Note: the PDK is modified. The flow below ran on IHP SG13G2 with a modified .lib file, in which the cells' delays, pin capacitances and power were randomly rescaled. The results are therefore not those of the original IHP SG13G2. The other PDK files (.lef, .gds, wire RC) are unchanged.

## config.mk

```make
export PLATFORM = ihp-sg13g2
export DESIGN_NAME = grf_writeback
export DESIGN_NICKNAME = d
export VERILOG_FILES = /design/src/rtl/grf_writeback.sv
export SDC_FILE = /design/constraint.sdc
export NUM_CORES = 2
export LEC_CHECK = 0
export ABC_AREA = 1
export BUFFER_PORTS_ARGS = -buffer_cell sg13g2_buf_2
export CORE_UTILIZATION = 66
export DETAILED_ROUTE_END_ITERATION = 8
export LIB_FILES = /design/modified/sg13g2_stdcell_typ_1p20V_25C.lib
export PLACE_DENSITY = 0.88
export SYNTH_ARGS = -nofsm -noshare
export SYNTH_HDL_FRONTEND = slang
export SYNTH_SLANG_ARGS = --single-unit
```

## constraint.sdc

```tcl
create_clock -name clk -period 2.65 [get_ports clk]
set_input_delay 0.265 -clock clk [delete_from_list [all_inputs] [get_ports clk]]
set_output_delay 0.265 -clock clk [all_outputs]
set_load 0.05 [all_outputs]
```

## src/rtl/grf_writeback.sv

```systemverilog
// 32 x 32-bit general register file with two combinational read ports, one write port,
// a registered write-back trace channel and a retired-write counter for commit logging.
module grf_writeback #(
    parameter int BYPASS = 1,
    parameter int CNT_W  = 32
) (
    input  logic             clk,
    input  logic             reset,
    input  logic [4:0]       ra1,
    input  logic [4:0]       ra2,
    output logic [31:0]      rd1,
    output logic [31:0]      rd2,
    input  logic             we,
    input  logic [4:0]       wa,
    input  logic [31:0]      wd,
    input  logic [31:0]      pc,
    output logic             trace_valid,
    output logic [31:0]      trace_pc,
    output logic [4:0]       trace_addr,
    output logic [31:0]      trace_data,
    output logic [CNT_W-1:0] wr_count
);

    logic [31:0] regs [32];
    logic        commit;
    logic        wr_en;

    // $0 writes still count as commits so the log matches the reference simulator.
    assign commit = we;
    assign wr_en  = we && (wa != 5'd0);

    always_ff @(posedge clk or negedge reset) begin
        if (!reset) begin
            for (int i = 0; i < 32; i++) begin
                regs[i] <= 32'd0;
            end
        end else if (wr_en) begin
            regs[wa] <= wd;
        end
    end

    always_comb begin
        rd1 = regs[ra1];
        if (ra1 == 5'd0) begin
            rd1 = 32'd0;
        end else if ((BYPASS != 0) && wr_en && (wa == ra1)) begin
            rd1 = wd;
        end
    end

    always_comb begin
        rd2 = regs[ra2];
        if (ra2 == 5'd0) begin
            rd2 = 32'd0;
        end else if ((BYPASS != 0) && wr_en && (wa == ra2)) begin
            rd2 = wd;
        end
    end

    // Trace payload holds its last value between commits; only trace_valid drops.
    always_ff @(posedge clk or negedge reset) begin
        if (!reset) begin
            trace_valid <= 1'b0;
            trace_pc    <= 32'd0;
            trace_addr  <= 5'd0;
            trace_data  <= 32'd0;
        end else begin
            trace_valid <= commit;
            if (commit) begin
                trace_pc   <= pc;
                trace_addr <= wa;
                trace_data <= wd;
            end
        end
    end

    always_ff @(posedge clk or negedge reset) begin
        if (!reset) begin
            wr_count <= '0;
        end else if (commit) begin
            wr_count <= wr_count + CNT_W'(1);
        end
    end

endmodule
```

## ihp-sg13g2_excerpts/config.mk

```make
# Excerpt of ihp-sg13g2/config.mk
# A value set with ?= is a default, which the design's own settings replace.
export DONT_USE_CELLS += \
sg13g2_lgcp_1 \
sg13g2_sighold \
sg13g2_slgcp_1 \
sg13g2_dfrbp_2
export MIN_ROUTING_LAYER    ?= Metal2
export MAX_ROUTING_LAYER    ?= Metal5
```

## ihp-sg13g2_excerpts/tech.lef

```lef
# Excerpt of ihp-sg13g2/lef/sg13g2_tech.lef
LAYER Metal1
  TYPE ROUTING ;
  DIRECTION HORIZONTAL ;
  PITCH 0.42 ;
  WIDTH 0.16 ;
END Metal1
LAYER Metal2
  TYPE ROUTING ;
  DIRECTION VERTICAL ;
  PITCH 0.48 ;
  WIDTH 0.20 ;
END Metal2
LAYER Metal3
  TYPE ROUTING ;
  DIRECTION HORIZONTAL ;
  PITCH 0.42 ;
  WIDTH 0.20 ;
END Metal3
LAYER Metal4
  TYPE ROUTING ;
  DIRECTION VERTICAL ;
  PITCH 0.48 ;
  WIDTH 0.20 ;
END Metal4
LAYER Metal5
  TYPE ROUTING ;
  DIRECTION HORIZONTAL ;
  PITCH 0.42 ;
  WIDTH 0.20 ;
END Metal5
# Excerpt of ihp-sg13g2/lef/sg13g2_stdcell.lef
SITE CoreSite
  CLASS CORE ;
  SIZE 0.48 BY 3.78 ;
END CoreSite
```

## ihp-sg13g2_excerpts/setRC.tcl

```tcl
# Excerpt of ihp-sg13g2/setRC.tcl
# kohm/um and pF/um, for estimates until the routed wires are extracted.
set_layer_rc -layer Metal2 -resistance 2.53519E-03 -capacitance 1.69121E-04
set_layer_rc -layer Metal3 -resistance 1.54329E-03 -capacitance 1.82832E-04
set_layer_rc -layer Metal4 -resistance 6.31424E-04 -capacitance 1.66454E-04
set_layer_rc -layer Metal5 -resistance 6.84051E-04 -capacitance 8.57431E-05
set_wire_rc -signal -resistance 2.07259E-03 -capacitance 1.73072E-04
set_wire_rc -clock -resistance 2.48603E-03 -capacitance 1.44812E-04
```

## ihp-sg13g2_excerpts/modified/cells.lib

```liberty
/* Modified .lib (not the original IHP SG13G2 values) */
/* Excerpt of the modified library that the flow read. It holds, for a selection of cell families,
   the type with the most total area after synthesis. Some cells of the worst setup path after
   synthesis are included. Delay tables are given for some arcs of that path, cut to the rows and
   columns near its slews and loads. Further tables are examples, with their first few index points
   only. Everything else is left out. */
/* /design/modified/sg13g2_stdcell_typ_1p20V_25C.lib (modified) */
library (sg13g2_stdcell_typ_1p20V_25C) {
  delay_model : table_lookup;
  capacitive_load_unit (1,pf);
  leakage_power_unit : "1pW";
  time_unit : "1ns";
  voltage_unit : "1V";
  nom_voltage : 1.2;
  power_lut_template (POWER_7x7ds1) {
    variable_1 : input_transition_time;
    variable_2 : total_output_net_capacitance;
  }
  lu_table_template (TIMING_DELAY_7x7ds1) {
    variable_1 : input_net_transition;
    variable_2 : total_output_net_capacitance;
  }
  power_lut_template (passive_POWER_7x1ds1) {
    variable_1 : input_transition_time;
  }
  cell (sg13g2_a21oi_1) {
    area : 9.072;
    cell_leakage_power : 67.5414;
    pin (Y) {
      direction : "output";
      function : "!((A1*A2)+B1)";
      timing () {
        related_pin : "A1";
        timing_sense : negative_unate;
        timing_type : combinational;
        cell_rise (TIMING_DELAY_7x7ds1) {
          index_1 ("0.0186, 0.0966");
          index_2 ("0.039, 0.0648");
          values ( \
            "0.28486, 0.442704", \
            "0.319716, 0.477819" \
          );
        }
      }
    }
    pin (A1) {
      direction : "input";
      capacitance : 0.00409893;
      rise_capacitance : 0.00406085;
      fall_capacitance : 0.00413701;
    }
    pin (A2) {
      direction : "input";
      capacitance : 0.00414731;
      rise_capacitance : 0.00421032;
      fall_capacitance : 0.0040843;
    }
    pin (B1) {
      direction : "input";
      capacitance : 0.00391447;
      rise_capacitance : 0.00401037;
      fall_capacitance : 0.00381859;
    }
  }
  cell (sg13g2_and2_1) {
    area : 9.072;
    cell_leakage_power : 88.0704;
    pin (X) {
      direction : "output";
      function : "(A*B)";
      timing () {
        related_pin : "A";
        timing_sense : positive_unate;
        timing_type : combinational;
        cell_rise (TIMING_DELAY_7x7ds1) {
          index_1 ("0.0186, 0.0966, 0.174");
          index_2 ("0.001, 0.0234, 0.039");
          values ( \
            "0.0464082, 0.0945574, 0.125149", \
            "0.068941, 0.117772, 0.14831", \
            "0.0837277, 0.133136, 0.163834" \
          );
        }
      }
    }
    pin (A) {
      direction : "input";
      capacitance : 0.0032799;
      rise_capacitance : 0.00328224;
      fall_capacitance : 0.00327755;
    }
    pin (B) {
      direction : "input";
      capacitance : 0.00327159;
      rise_capacitance : 0.00334045;
      fall_capacitance : 0.00320273;
    }
  }
  cell (sg13g2_buf_2) {
    area : 9.072;
    cell_leakage_power : 99.8498;
    pin (X) {
      direction : "output";
      function : "A";
      timing () {
        related_pin : "A";
        timing_sense : positive_unate;
        timing_type : combinational;
        cell_fall (TIMING_DELAY_7x7ds1) {
          index_1 ("0.0186, 0.0966");
          index_2 ("0.001, 0.0468, 0.078");
          values ( \
            "0.0659315, 0.132373, 0.170322", \
            "0.105115, 0.172961, 0.211002" \
          );
        }
      }
    }
    pin (A) {
      direction : "input";
      capacitance : 0.00356219;
      rise_capacitance : 0.00362168;
      fall_capacitance : 0.00350271;
    }
  }
  cell (sg13g2_dfrbpq_1) {
    area : 48.9888;
    cell_leakage_power : 183.786;
    pin (Q) {
      direction : "output";
      function : "IQ";
      timing () {
        related_pin : "CLK";
        timing_sense : non_unate;
        timing_type : rising_edge;
        cell_rise (TIMING_DELAY_7x7ds1) {
          index_1 ("0.0186, 0.0966");
          index_2 ("0.001, 0.0234, 0.039");
          values ( \
            "0.14537, 0.206047, 0.246331", \
            "0.180311, 0.241523, 0.281915" \
          );
        }
      }
    }
    pin (CLK) {
      direction : "input";
      capacitance : 0.00387755;
      rise_capacitance : 0.00415709;
      fall_capacitance : 0.00355142;
      internal_power () {
        rise_power (passive_POWER_7x1ds1) {
          index_1 ("0.0186, 0.0966, 0.174");
          values ( \
            "0.0171225, 0.0165238, 0.0165647" \
          );
        }
      }
    }
    pin (D) {
      direction : "input";
      capacitance : 0.00198747;
      rise_capacitance : 0.00197334;
      fall_capacitance : 0.00200161;
    }
    pin (RESET_B) {
      direction : "input";
      capacitance : 0.00712132;
      rise_capacitance : 0.00713523;
      fall_capacitance : 0.00710973;
    }
    ff (IQ,IQN) {
      clear : "RESET_B'";
      clocked_on : "CLK";
      next_state : "D";
    }
  }
  cell (sg13g2_inv_1) {
    area : 5.4432;
    cell_leakage_power : 30.2415;
    pin (Y) {
      direction : "output";
      function : "!(A)";
      timing () {
        related_pin : "A";
        timing_sense : negative_unate;
        timing_type : combinational;
        cell_fall (TIMING_DELAY_7x7ds1) {
          index_1 ("0.0186, 0.0966");
          index_2 ("0.001, 0.0234");
          values ( \
            "0.0226675, 0.0822489", \
            "0.04524, 0.134349" \
          );
        }
      }
    }
    pin (A) {
      direction : "input";
      capacitance : 0.00272408;
      rise_capacitance : 0.00277324;
      fall_capacitance : 0.00267492;
    }
  }
  cell (sg13g2_mux2_1) {
    area : 18.144;
    cell_leakage_power : 110.853;
    pin (X) {
      direction : "output";
      function : "(!S*A0)+(S*A1)";
      timing () {
        related_pin : "A0";
        timing_sense : positive_unate;
        timing_type : combinational;
        cell_rise (TIMING_DELAY_7x7ds1) {
          index_1 ("0.0186, 0.0966");
          index_2 ("0.001, 0.0234, 0.039");
          values ( \
            "0.0863164, 0.163473, 0.211971", \
            "0.125117, 0.202637, 0.251241" \
          );
        }
      }
    }
    pin (A0) {
      direction : "input";
      capacitance : 0.00305861;
      rise_capacitance : 0.00310531;
      fall_capacitance : 0.00301189;
    }
    pin (A1) {
      direction : "input";
      capacitance : 0.00317307;
      rise_capacitance : 0.00321959;
      fall_capacitance : 0.00312655;
    }
    pin (S) {
      direction : "input";
      capacitance : 0.00555534;
      rise_capacitance : 0.00560625;
      fall_capacitance : 0.00550443;
    }
  }
  cell (sg13g2_nand2_1) {
    area : 7.2576;
    cell_leakage_power : 41.4353;
    pin (Y) {
      direction : "output";
      function : "!(A*B)";
      internal_power () {
        related_pin : "B";
        rise_power (POWER_7x7ds1) {
          index_1 ("0.0186, 0.0966, 0.174");
          index_2 ("0.001, 0.0234, 0.039");
          values ( \
            "0.00262787, 0.00282663, 0.00279338", \
            "0.00242235, 0.00264324, 0.00265024", \
            "0.00257908, 0.00256016, 0.00261015" \
          );
        }
      }
    }
    pin (A) {
      direction : "input";
      capacitance : 0.00357855;
      rise_capacitance : 0.00363027;
      fall_capacitance : 0.00352683;
    }
    pin (B) {
      direction : "input";
      capacitance : 0.00369287;
      rise_capacitance : 0.00383908;
      fall_capacitance : 0.00354665;
    }
  }
  cell (sg13g2_nand3_1) {
    area : 9.072;
    pin (Y) {
      direction : "output";
      function : "!(A*B*C)";
      timing () {
        related_pin : "B";
        timing_sense : negative_unate;
        timing_type : combinational;
        cell_fall (TIMING_DELAY_7x7ds1) {
          index_1 ("0.0186, 0.0966");
          index_2 ("0.001, 0.0234");
          values ( \
            "0.0581131, 0.205621", \
            "0.086438, 0.243141" \
          );
        }
      }
    }
    pin (A) {
      direction : "input";
      capacitance : 0.00357091;
      rise_capacitance : 0.00361552;
      fall_capacitance : 0.00352631;
    }
    pin (B) {
      direction : "input";
      capacitance : 0.00373177;
      rise_capacitance : 0.00386249;
      fall_capacitance : 0.00360105;
    }
    pin (C) {
      direction : "input";
      capacitance : 0.00369417;
      rise_capacitance : 0.00384431;
      fall_capacitance : 0.00354403;
    }
  }
  cell (sg13g2_nor2_1) {
    area : 7.2576;
    cell_leakage_power : 49.7541;
    pin (Y) {
      direction : "output";
      function : "!(A+B)";
      timing () {
        related_pin : "B";
        timing_sense : negative_unate;
        timing_type : combinational;
        cell_rise (TIMING_DELAY_7x7ds1) {
          index_1 ("0.0186, 0.0966, 0.174");
          index_2 ("0.001, 0.0234, 0.039");
          values ( \
            "0.0315449, 0.149417, 0.2296", \
            "0.0519033, 0.180837, 0.261109", \
            "0.0629, 0.21044, 0.291857" \
          );
        }
      }
    }
    pin (A) {
      direction : "input";
      capacitance : 0.003588;
      rise_capacitance : 0.00355437;
      fall_capacitance : 0.00362163;
    }
    pin (B) {
      direction : "input";
      capacitance : 0.00344449;
      rise_capacitance : 0.00353147;
      fall_capacitance : 0.0033575;
    }
  }
  cell (sg13g2_o21ai_1) {
    area : 9.072;
    cell_leakage_power : 44.324;
    pin (Y) {
      direction : "output";
      function : "!((A1+A2)*B1)";
      timing () {
        related_pin : "A1";
        timing_sense : negative_unate;
        timing_type : combinational;
        cell_rise (TIMING_DELAY_7x7ds1) {
          index_1 ("0.0186, 0.0966, 0.174");
          index_2 ("0.001, 0.0234, 0.039");
          values ( \
            "0.046789, 0.156539, 0.231689", \
            "0.0667438, 0.179222, 0.25457", \
            "0.0797188, 0.198635, 0.274259" \
          );
        }
      }
      internal_power () {
        related_pin : "B1";
        rise_power (POWER_7x7ds1) {
          index_1 ("0.0186, 0.0966, 0.174");
          index_2 ("0.001, 0.0234");
          values ( \
            "0.00212315, 0.002767", \
            "0.00193088, 0.00247109", \
            "0.00211677, 0.00228974" \
          );
        }
      }
    }
    pin (A1) {
      direction : "input";
      capacitance : 0.00397843;
      rise_capacitance : 0.00408773;
      fall_capacitance : 0.00386913;
    }
    pin (A2) {
      direction : "input";
      capacitance : 0.00394191;
      rise_capacitance : 0.0041625;
      fall_capacitance : 0.00372132;
    }
    pin (B1) {
      direction : "input";
      capacitance : 0.00378736;
      rise_capacitance : 0.00389355;
      fall_capacitance : 0.00368118;
    }
  }
  cell (sg13g2_or3_1) {
    area : 12.7008;
    cell_leakage_power : 79.2499;
    pin (X) {
      direction : "output";
      function : "(A+B+C)";
      timing () {
        related_pin : "A";
        timing_sense : positive_unate;
        timing_type : combinational;
        cell_rise (TIMING_DELAY_7x7ds1) {
          index_1 ("0.0186, 0.0966");
          index_2 ("0.001, 0.0234, 0.039");
          values ( \
            "0.0697209, 0.142773, 0.18998", \
            "0.113877, 0.187355, 0.234519" \
          );
        }
      }
    }
    pin (A) {
      direction : "input";
      capacitance : 0.00243858;
      rise_capacitance : 0.00244852;
      fall_capacitance : 0.00242864;
    }
    pin (B) {
      direction : "input";
      capacitance : 0.00237597;
      rise_capacitance : 0.00241052;
      fall_capacitance : 0.00234143;
    }
    pin (C) {
      direction : "input";
      capacitance : 0.0022589;
      rise_capacitance : 0.00234943;
      fall_capacitance : 0.00216837;
    }
  }
  cell (sg13g2_xor2_1) {
    area : 14.5152;
    cell_leakage_power : 72.0786;
    pin (X) {
      direction : "output";
      function : "(A^B)";
      timing () {
        related_pin : "A";
        timing_sense : non_unate;
        timing_type : combinational;
        cell_rise (TIMING_DELAY_7x7ds1) {
          index_1 ("0.0186, 0.0966, 0.174");
          index_2 ("0.001, 0.0234, 0.039");
          values ( \
            "0.0516791, 0.167787, 0.247309", \
            "0.0768588, 0.196915, 0.276696", \
            "0.092268, 0.221434, 0.301883" \
          );
        }
      }
    }
    pin (A) {
      direction : "input";
      capacitance : 0.00626234;
      rise_capacitance : 0.00633688;
      fall_capacitance : 0.0061878;
    }
    pin (B) {
      direction : "input";
      capacitance : 0.00559781;
      rise_capacitance : 0.00568628;
      fall_capacitance : 0.00550935;
    }
  }
}
```

The following results are with the modified .lib, not the original.
Word level (Yosys, flattened, before mapping):

Index checks and enable logic that the tools add are counted.

* add/sub/neg operators: 1
* $mul: 0
* divide/modulo/power cells: 0
* magnitude comparators: 4
* equality and inequality tests: 2
* shift-type cells: 0
* muxes and demuxes: 13
* bitwise gates (word level): 3
* reduce and logical (&&, ||, !) cells: 7

Operators with widths (count)
* $bwmux W1024: 1
* $bmux W32 S5: 2
* $mux W32: 9
* $demux W32 S5: 1
* $add A32 B1 Y32 const B: 1
* $ge A6 B6 Y1 const B: 3
* $not A5 Y6: 3
* $eq A5 B5 Y1: 2
* $logic_not A5 Y1: 2
* $lt A6 B1 Y1 const B: 1
* $reduce_bool A5 Y1: 1
* $logic_and A1 B1 Y1: 4

* flip-flop bits (word level): 1126
* bits in latches: 0
* bits in writable memories: 0
* ROM bits: 0
* input port bits: 82
* output and inout port bits: 166
* word-level logic and storage cells: 67
* memories: 0

Logic depth before layout (Yosys ltp):

* word-level depth: 6
* mapped depth: 14
* depth with buffers taken out: 11

Least setup slack after synthesis:

No wires, ideal clock.

* path kind: in2out
* start point: input port ra2[0]
* end point: output port rd2[30]
* arrival time: 1.525 ns
* required time: 2.385 ns
* path slack: 0.860 ns
* stages: 11
* buffers on the path: 4
* cell sequence: buf_2 -> nor2_1 -> inv_1 -> buf_2 -> nor2_1 -> buf_4 -> buf_8 -> a22oi_1 -> nand3_1 -> nand3_1 -> a21oi_1

* longest elaborated chain between the ends: 6
* elaborated cells on any way between the ends: 9
* those cells by class: eq/ne (1); mux (5); bitwise (1); reduce/logical (2)

Ends and longest elaborated chain
* from (decl): line 10 `input logic [4:0] ra2,`
* $not A5 Y6 (not written as such): line 52 `rd2 = regs[ra2];`
* $bmux W32 S5: line 52
* $mux W32 (not written as such) (2 in a row): line 52
* $mux W32: line 55 `end else if ((BYPASS != 0) && wr_en && (wa == ra2)) begin`
* $mux W32 *: line 53 `if (ra2 == 5'd0) begin`
* to (decl): line 12 `output logic [31:0] rd2,`

Mark *: on every way between the ends. The rest lies on a longest branch, timed or not. The select of a mux whose other input is x is not followed.

Worst setup path after layout:

* start point: input port ra2[2]
* end point: output port rd2[6]

The elaborated chain is that of the path after synthesis.

Cells and area after synthesis, for the excerpt's cell types:

Instances and area
* dfrbpq_1: count 1094, total area 53593.7 um^2
* o21ai_1: count 2115, total area 19187.3 um^2
* nand2_1: count 1258, total area 9130.1 um^2
* a21oi_1: count 830, total area 7529.8 um^2
* buf_2: count 478, total area 4336.4 um^2
* inv_1: count 513, total area 2792.4 um^2
* nor2_1: count 345, total area 2503.9 um^2
* mux2_1: count 47, total area 852.8 um^2
* and2_1: count 67, total area 607.8 um^2
* nand3_1: count 47, total area 426.4 um^2
* xor2_1: count 16, total area 232.2 um^2
* or3_1: count 3, total area 38.1 um^2
* other types (23): count 819, total area 8190.5 um^2
* total: count 7632, total area 109421.4 um^2

Worst setup path after synthesis, arc by arc:

No wires, ideal clock.

* path kind: in2out
* input arrival: 0.2650 ns

Arcs
* buf_2: arc A -> X, transitions fall -> fall, slew at the input 0.0000 ns, load capacitance 0.0200 pF, cell delay 0.0840 ns, output arrival 0.3490 ns
* nor2_1: arc B -> Y, transitions fall -> rise, slew at the input 0.0462 ns, load capacitance 0.0059 pF, cell delay 0.0653 ns, output arrival 0.4143 ns
* inv_1: arc A -> Y, transitions rise -> fall, slew at the input 0.0636 ns, load capacitance 0.0069 pF, cell delay 0.0557 ns, output arrival 0.4700 ns
* buf_2: arc A -> X, transitions fall -> fall, slew at the input 0.0406 ns, load capacitance 0.0368 pF, cell delay 0.1293 ns, output arrival 0.5993 ns
* nor2_1: arc B -> Y, transitions fall -> rise, slew at the input 0.0733 ns, load capacitance 0.0052 pF, cell delay 0.0696 ns, output arrival 0.6690 ns
* buf_4: arc A -> X, transitions rise -> rise, slew at the input 0.0634 ns, load capacitance 0.0617 pF, cell delay 0.1564 ns, output arrival 0.8254 ns
* buf_8: arc A -> X, transitions rise -> rise, slew at the input 0.0838 ns, load capacitance 0.0409 pF, cell delay 0.1116 ns, output arrival 0.9370 ns
* a22oi_1: arc B2 -> Y, transitions rise -> fall, slew at the input 0.0392 ns, load capacitance 0.0035 pF, cell delay 0.0556 ns, output arrival 0.9926 ns
* nand3_1: arc C -> Y, transitions fall -> rise, slew at the input 0.0636 ns, load capacitance 0.0039 pF, cell delay 0.0634 ns, output arrival 1.0559 ns
* nand3_1: arc B -> Y, transitions rise -> fall, slew at the input 0.0481 ns, load capacitance 0.0041 pF, cell delay 0.0900 ns, output arrival 1.1459 ns
* a21oi_1: arc A1 -> Y, transitions fall -> rise, slew at the input 0.0780 ns, load capacitance 0.0500 pF, cell delay 0.3788 ns, output arrival 1.5247 ns

* arrival time: 1.5247 ns
* required time: 2.3850 ns
* path slack: 0.8603 ns

The following results are with the modified .lib, not the original.
==> impl_metrics.yaml <==
logic_synthesis:
  ys_seq_area_frac: 0.490
  syn_area_per_cell_sq_um: 14.3
  synthTopCellsByArea: "dfrbpq_1, o21ai_1, nand2_1"
  syn_nets: 7714
  yosys_register_bits: 1094
  synthesis.area_sq_um: 109000
  yosysWarnings: 1
  synthTopCellsByCount: "o21ai_1, nand2_1, dfrbpq_1"
  synth_top_area_cell: "dfrbpq_1"
  yosysMostFrequentCell: "o21ai_1"
  synth_flop_cell: "dfrbpq_1"
  netlist_instances: 7632
  synth_top_area_frac: 0.490
  ys_types: 35
setup_path:
  max_stage_delay_ns: 0.32
  path_cells: "buf_2 -> inv_1 -> buf_2 -> buf_1 -> buf_1 -> o21ai_1 -> o21ai_1 -> a21oi_1 -> o21ai_1 -> nor2_1 -> o21ai_1 -> o21ai_1 -> buf_2"
  worstPathRequired_ns: 2.38
  worstSetupPathType: "in2out"
  end_kind: "output pin"
  crit_top_cell: "o21ai_1"
  slowest_stage: "inv_1"
  cp-start-kind: "input port"
  cp_max_fo: 8
  crit_family: "buffers and inverters"
  crit_buf_inv: 6
  critical_path_arrival_ns: 2.37
layout:
  drive_above_1_share: 0.0865
  stdcell_area_sq_um: 126000
  num-nets-final: 8851
  area_delta_synth_final_pct: 15.3
  multi_input_area_sq_um: 46100
  seq_area_sq_um: 53600
  fillers: 6138
power_and_ir_drop:
  power_w: 0.0773
  leakagePower_nw: 1470
  p_per_area_nw_per_um2: 612
  peakVddDrop_uv: 18800
drt:
  drc: 0
  wl_um: 358000
  drtIter0Drc: 9687
  first_pass_iters: 5
  route.metal4.wl_um: 71300
  routedWlPerCell_um: 40.7
  routed_via_density: 7.87
  drt-metal2-wl_um: 132000
  ant_nets: 0
  vias: 69100
  route.metal3.wl_um: 146000
  top_layer_used: "Metal5"
floorplan:
  boundaryPins: 248
  fp.coreArea_sq_um: 164000
  nWellTaps: 0
  initial_core_util: 0.665
  fp.dieW_um: 442
  dieArea_sq_um: 196000
  std_cell_rows: 107
  die_h_um: 442
clock_network:
  cts_setup_buffers: 0
  clock_path_buffers: 4
  root_buffer: "buf_16"
  htreeDepth: 5
  cts_sinks: 1094
  cts_inserted_buffers: 186
  clk_latency_ns: 0.51
  cts_tree: "built"
  clk_pin_slew_ns: 0.03
outcome:
  violations: "fanout limit"
  outcome: "complete, but fails checks"
timing:
  setup_viol_count_final: 0
  timing.fmax_mhz: 379
  rsz0062_at_grt: "no"
  tightest_slew_ns: 0.678
  finalHoldViolCount: 0
  slew_viol_final: 0
  fin_skew_ns: 0.00578
  drv_fanout: 1
  finalCriticalPeriod_ns: 2.64
  max-slew-margin-rel: 0.729
  fin_crit_sh: 0.996
global_routing:
  antenna_found_initial: 0
  grtUsageTotal: 0.228
  overflow: 0
  grt_pass1_wl_um: 512000
  grt_pass1_vias: 62100
  grt_max_degree: 17
place:
  gp_congestion: 0.605
  io_buffers: 247
  post-dp-hpwl_um: 258000
  postPlaceCellArea_sq_um: 116000
min_path:
  hold_class: "in2reg"
run:
  max-cap-violations: 0
-- layout by cell type, fill, tap and decap left out, types with 5 or more instances in the layout --
cell type and count:
a22oi_1 135, nor3_2 5, mux2_1 47, a221oi_1 10, a21o_1 42, buf_8 32, inv_1 512, o21ai_1 2115
inv_2 7, nor4_1 34, and4_1 5, xnor2_1 13, nand4_1 7, nand3b_1 16, xor2_1 16, buf_1 1107
nor2b_1 28, dlygate4sd3_1 65, nand2_1 1258, buf_2 443, nand3_1 47, and3_1 15, and2_1 67, a21oi_1 829
dfrbpq_1 1094, nor2_1 345, buf_16 195, nand2b_1 30, nor3_1 176, buf_4 65
-- kinds of logic (layout without fill, tap and decap cells) --
logic type / Yosys count / count (layout) / synth area share
AOI/OAI and AO/OA: 3132 / 3132 / 0.264
xor gates and xnor gates: 29 / 29 / 0.00385
buffers and inverters: 1283 / 2428 / 0.0891
DFF: 1094 / 1094 / 0.490
muxes: 47 / 47 / 0.00779
other: 0 / 1 / 0
and+or+nand+nor: 2047 / 2047 / 0.146
-- sequential cells by signal, indices dropped and copies added, names as in the netlist --
register	cells
regs	992
trace_addr	5
trace_data	32
trace_pc	32
trace_valid	1
wr_count	32
-- stage by stage --
step | std cells | util | setup WS [ns] | hold WS (ns) | TNS (ns)
floorplan | 7632 | - | 0.860 | 0.251 | 0
global placement | 8516 | 0.707 | -0.00484 | 0.253 | -0.00484
detailed placement | 8516 | 0.707 | -0.00625 | 0.255 | -0.00625
CTS | 8777 | 0.767 | 0.0754 | 0.00574 | 0
global route | 8777 | 0.767 | 0.00628 | 0.00995 | 0
finish | 8778 | 0.768 | 0.0105 | 0.109 | 0
-- what timing repair did --
item / in CTS / in global routing
hold endpoints to repair: 97 / 0
cloned: 0 / 0
hold buffers: 65 / 0
endpoints found under the setup margin: 2 / 7
gates resized for setup: 2 / 7
pin swaps: 0 / 1
-- final timing paths --
check | slack [ns] | end | depth (start not counted) | startpoint
max | 0.01 | rd2[6] | 13 | ra2[2]
min reg2reg | 0.27 | wr_count[31]$_DFFE_PN0P_ | 1 | wr_count[31]$_DFFE_PN0P_
max in group asynchronous | 1.49 | regs[458]$_DFFE_PN0P_ | 5 | reset
max reg2reg | 1.15 | wr_count[24]$_DFFE_PN0P_ | 9 | wr_count[1]$_DFFE_PN0P_
min in group asynchronous | 0.15 | regs[539]$_DFFE_PN0P_ | 1 | reset
min | 0.11 | regs[207]$_DFFE_PN0P_ | 3 | wd[15]
-- report_power, final --
group	internal, W	switching [W]
clock network	0.0201	0.00680
logic	0.00323	0.00479
registers	0.0405	0.00183
total	0.0638	0.0134
-- worst min-delay path: stages --
cell and delay [ns]:
buf_2 0.08, inv_1 0.16, o21ai_1 0.07
-- layer usage --
layer,vias to the layer above,global-route usage
Metal5,-,0.00756
Metal4,828,0.0863
Metal3,7978,0.340
Metal2,31300,0.500
Metal1,29000,-
-- area by class of cell --
cell class              count  share of cell area
inverters                 520              0.0226
clock buffers             195              0.0701
diodes                      1           0.0000431
multi-input cells        5255               0.365
clock inverters             1           0.0000863
repair buffers           1712               0.117
flip-flops and latches   1094               0.425
Power figures use the tool's default switching activity.
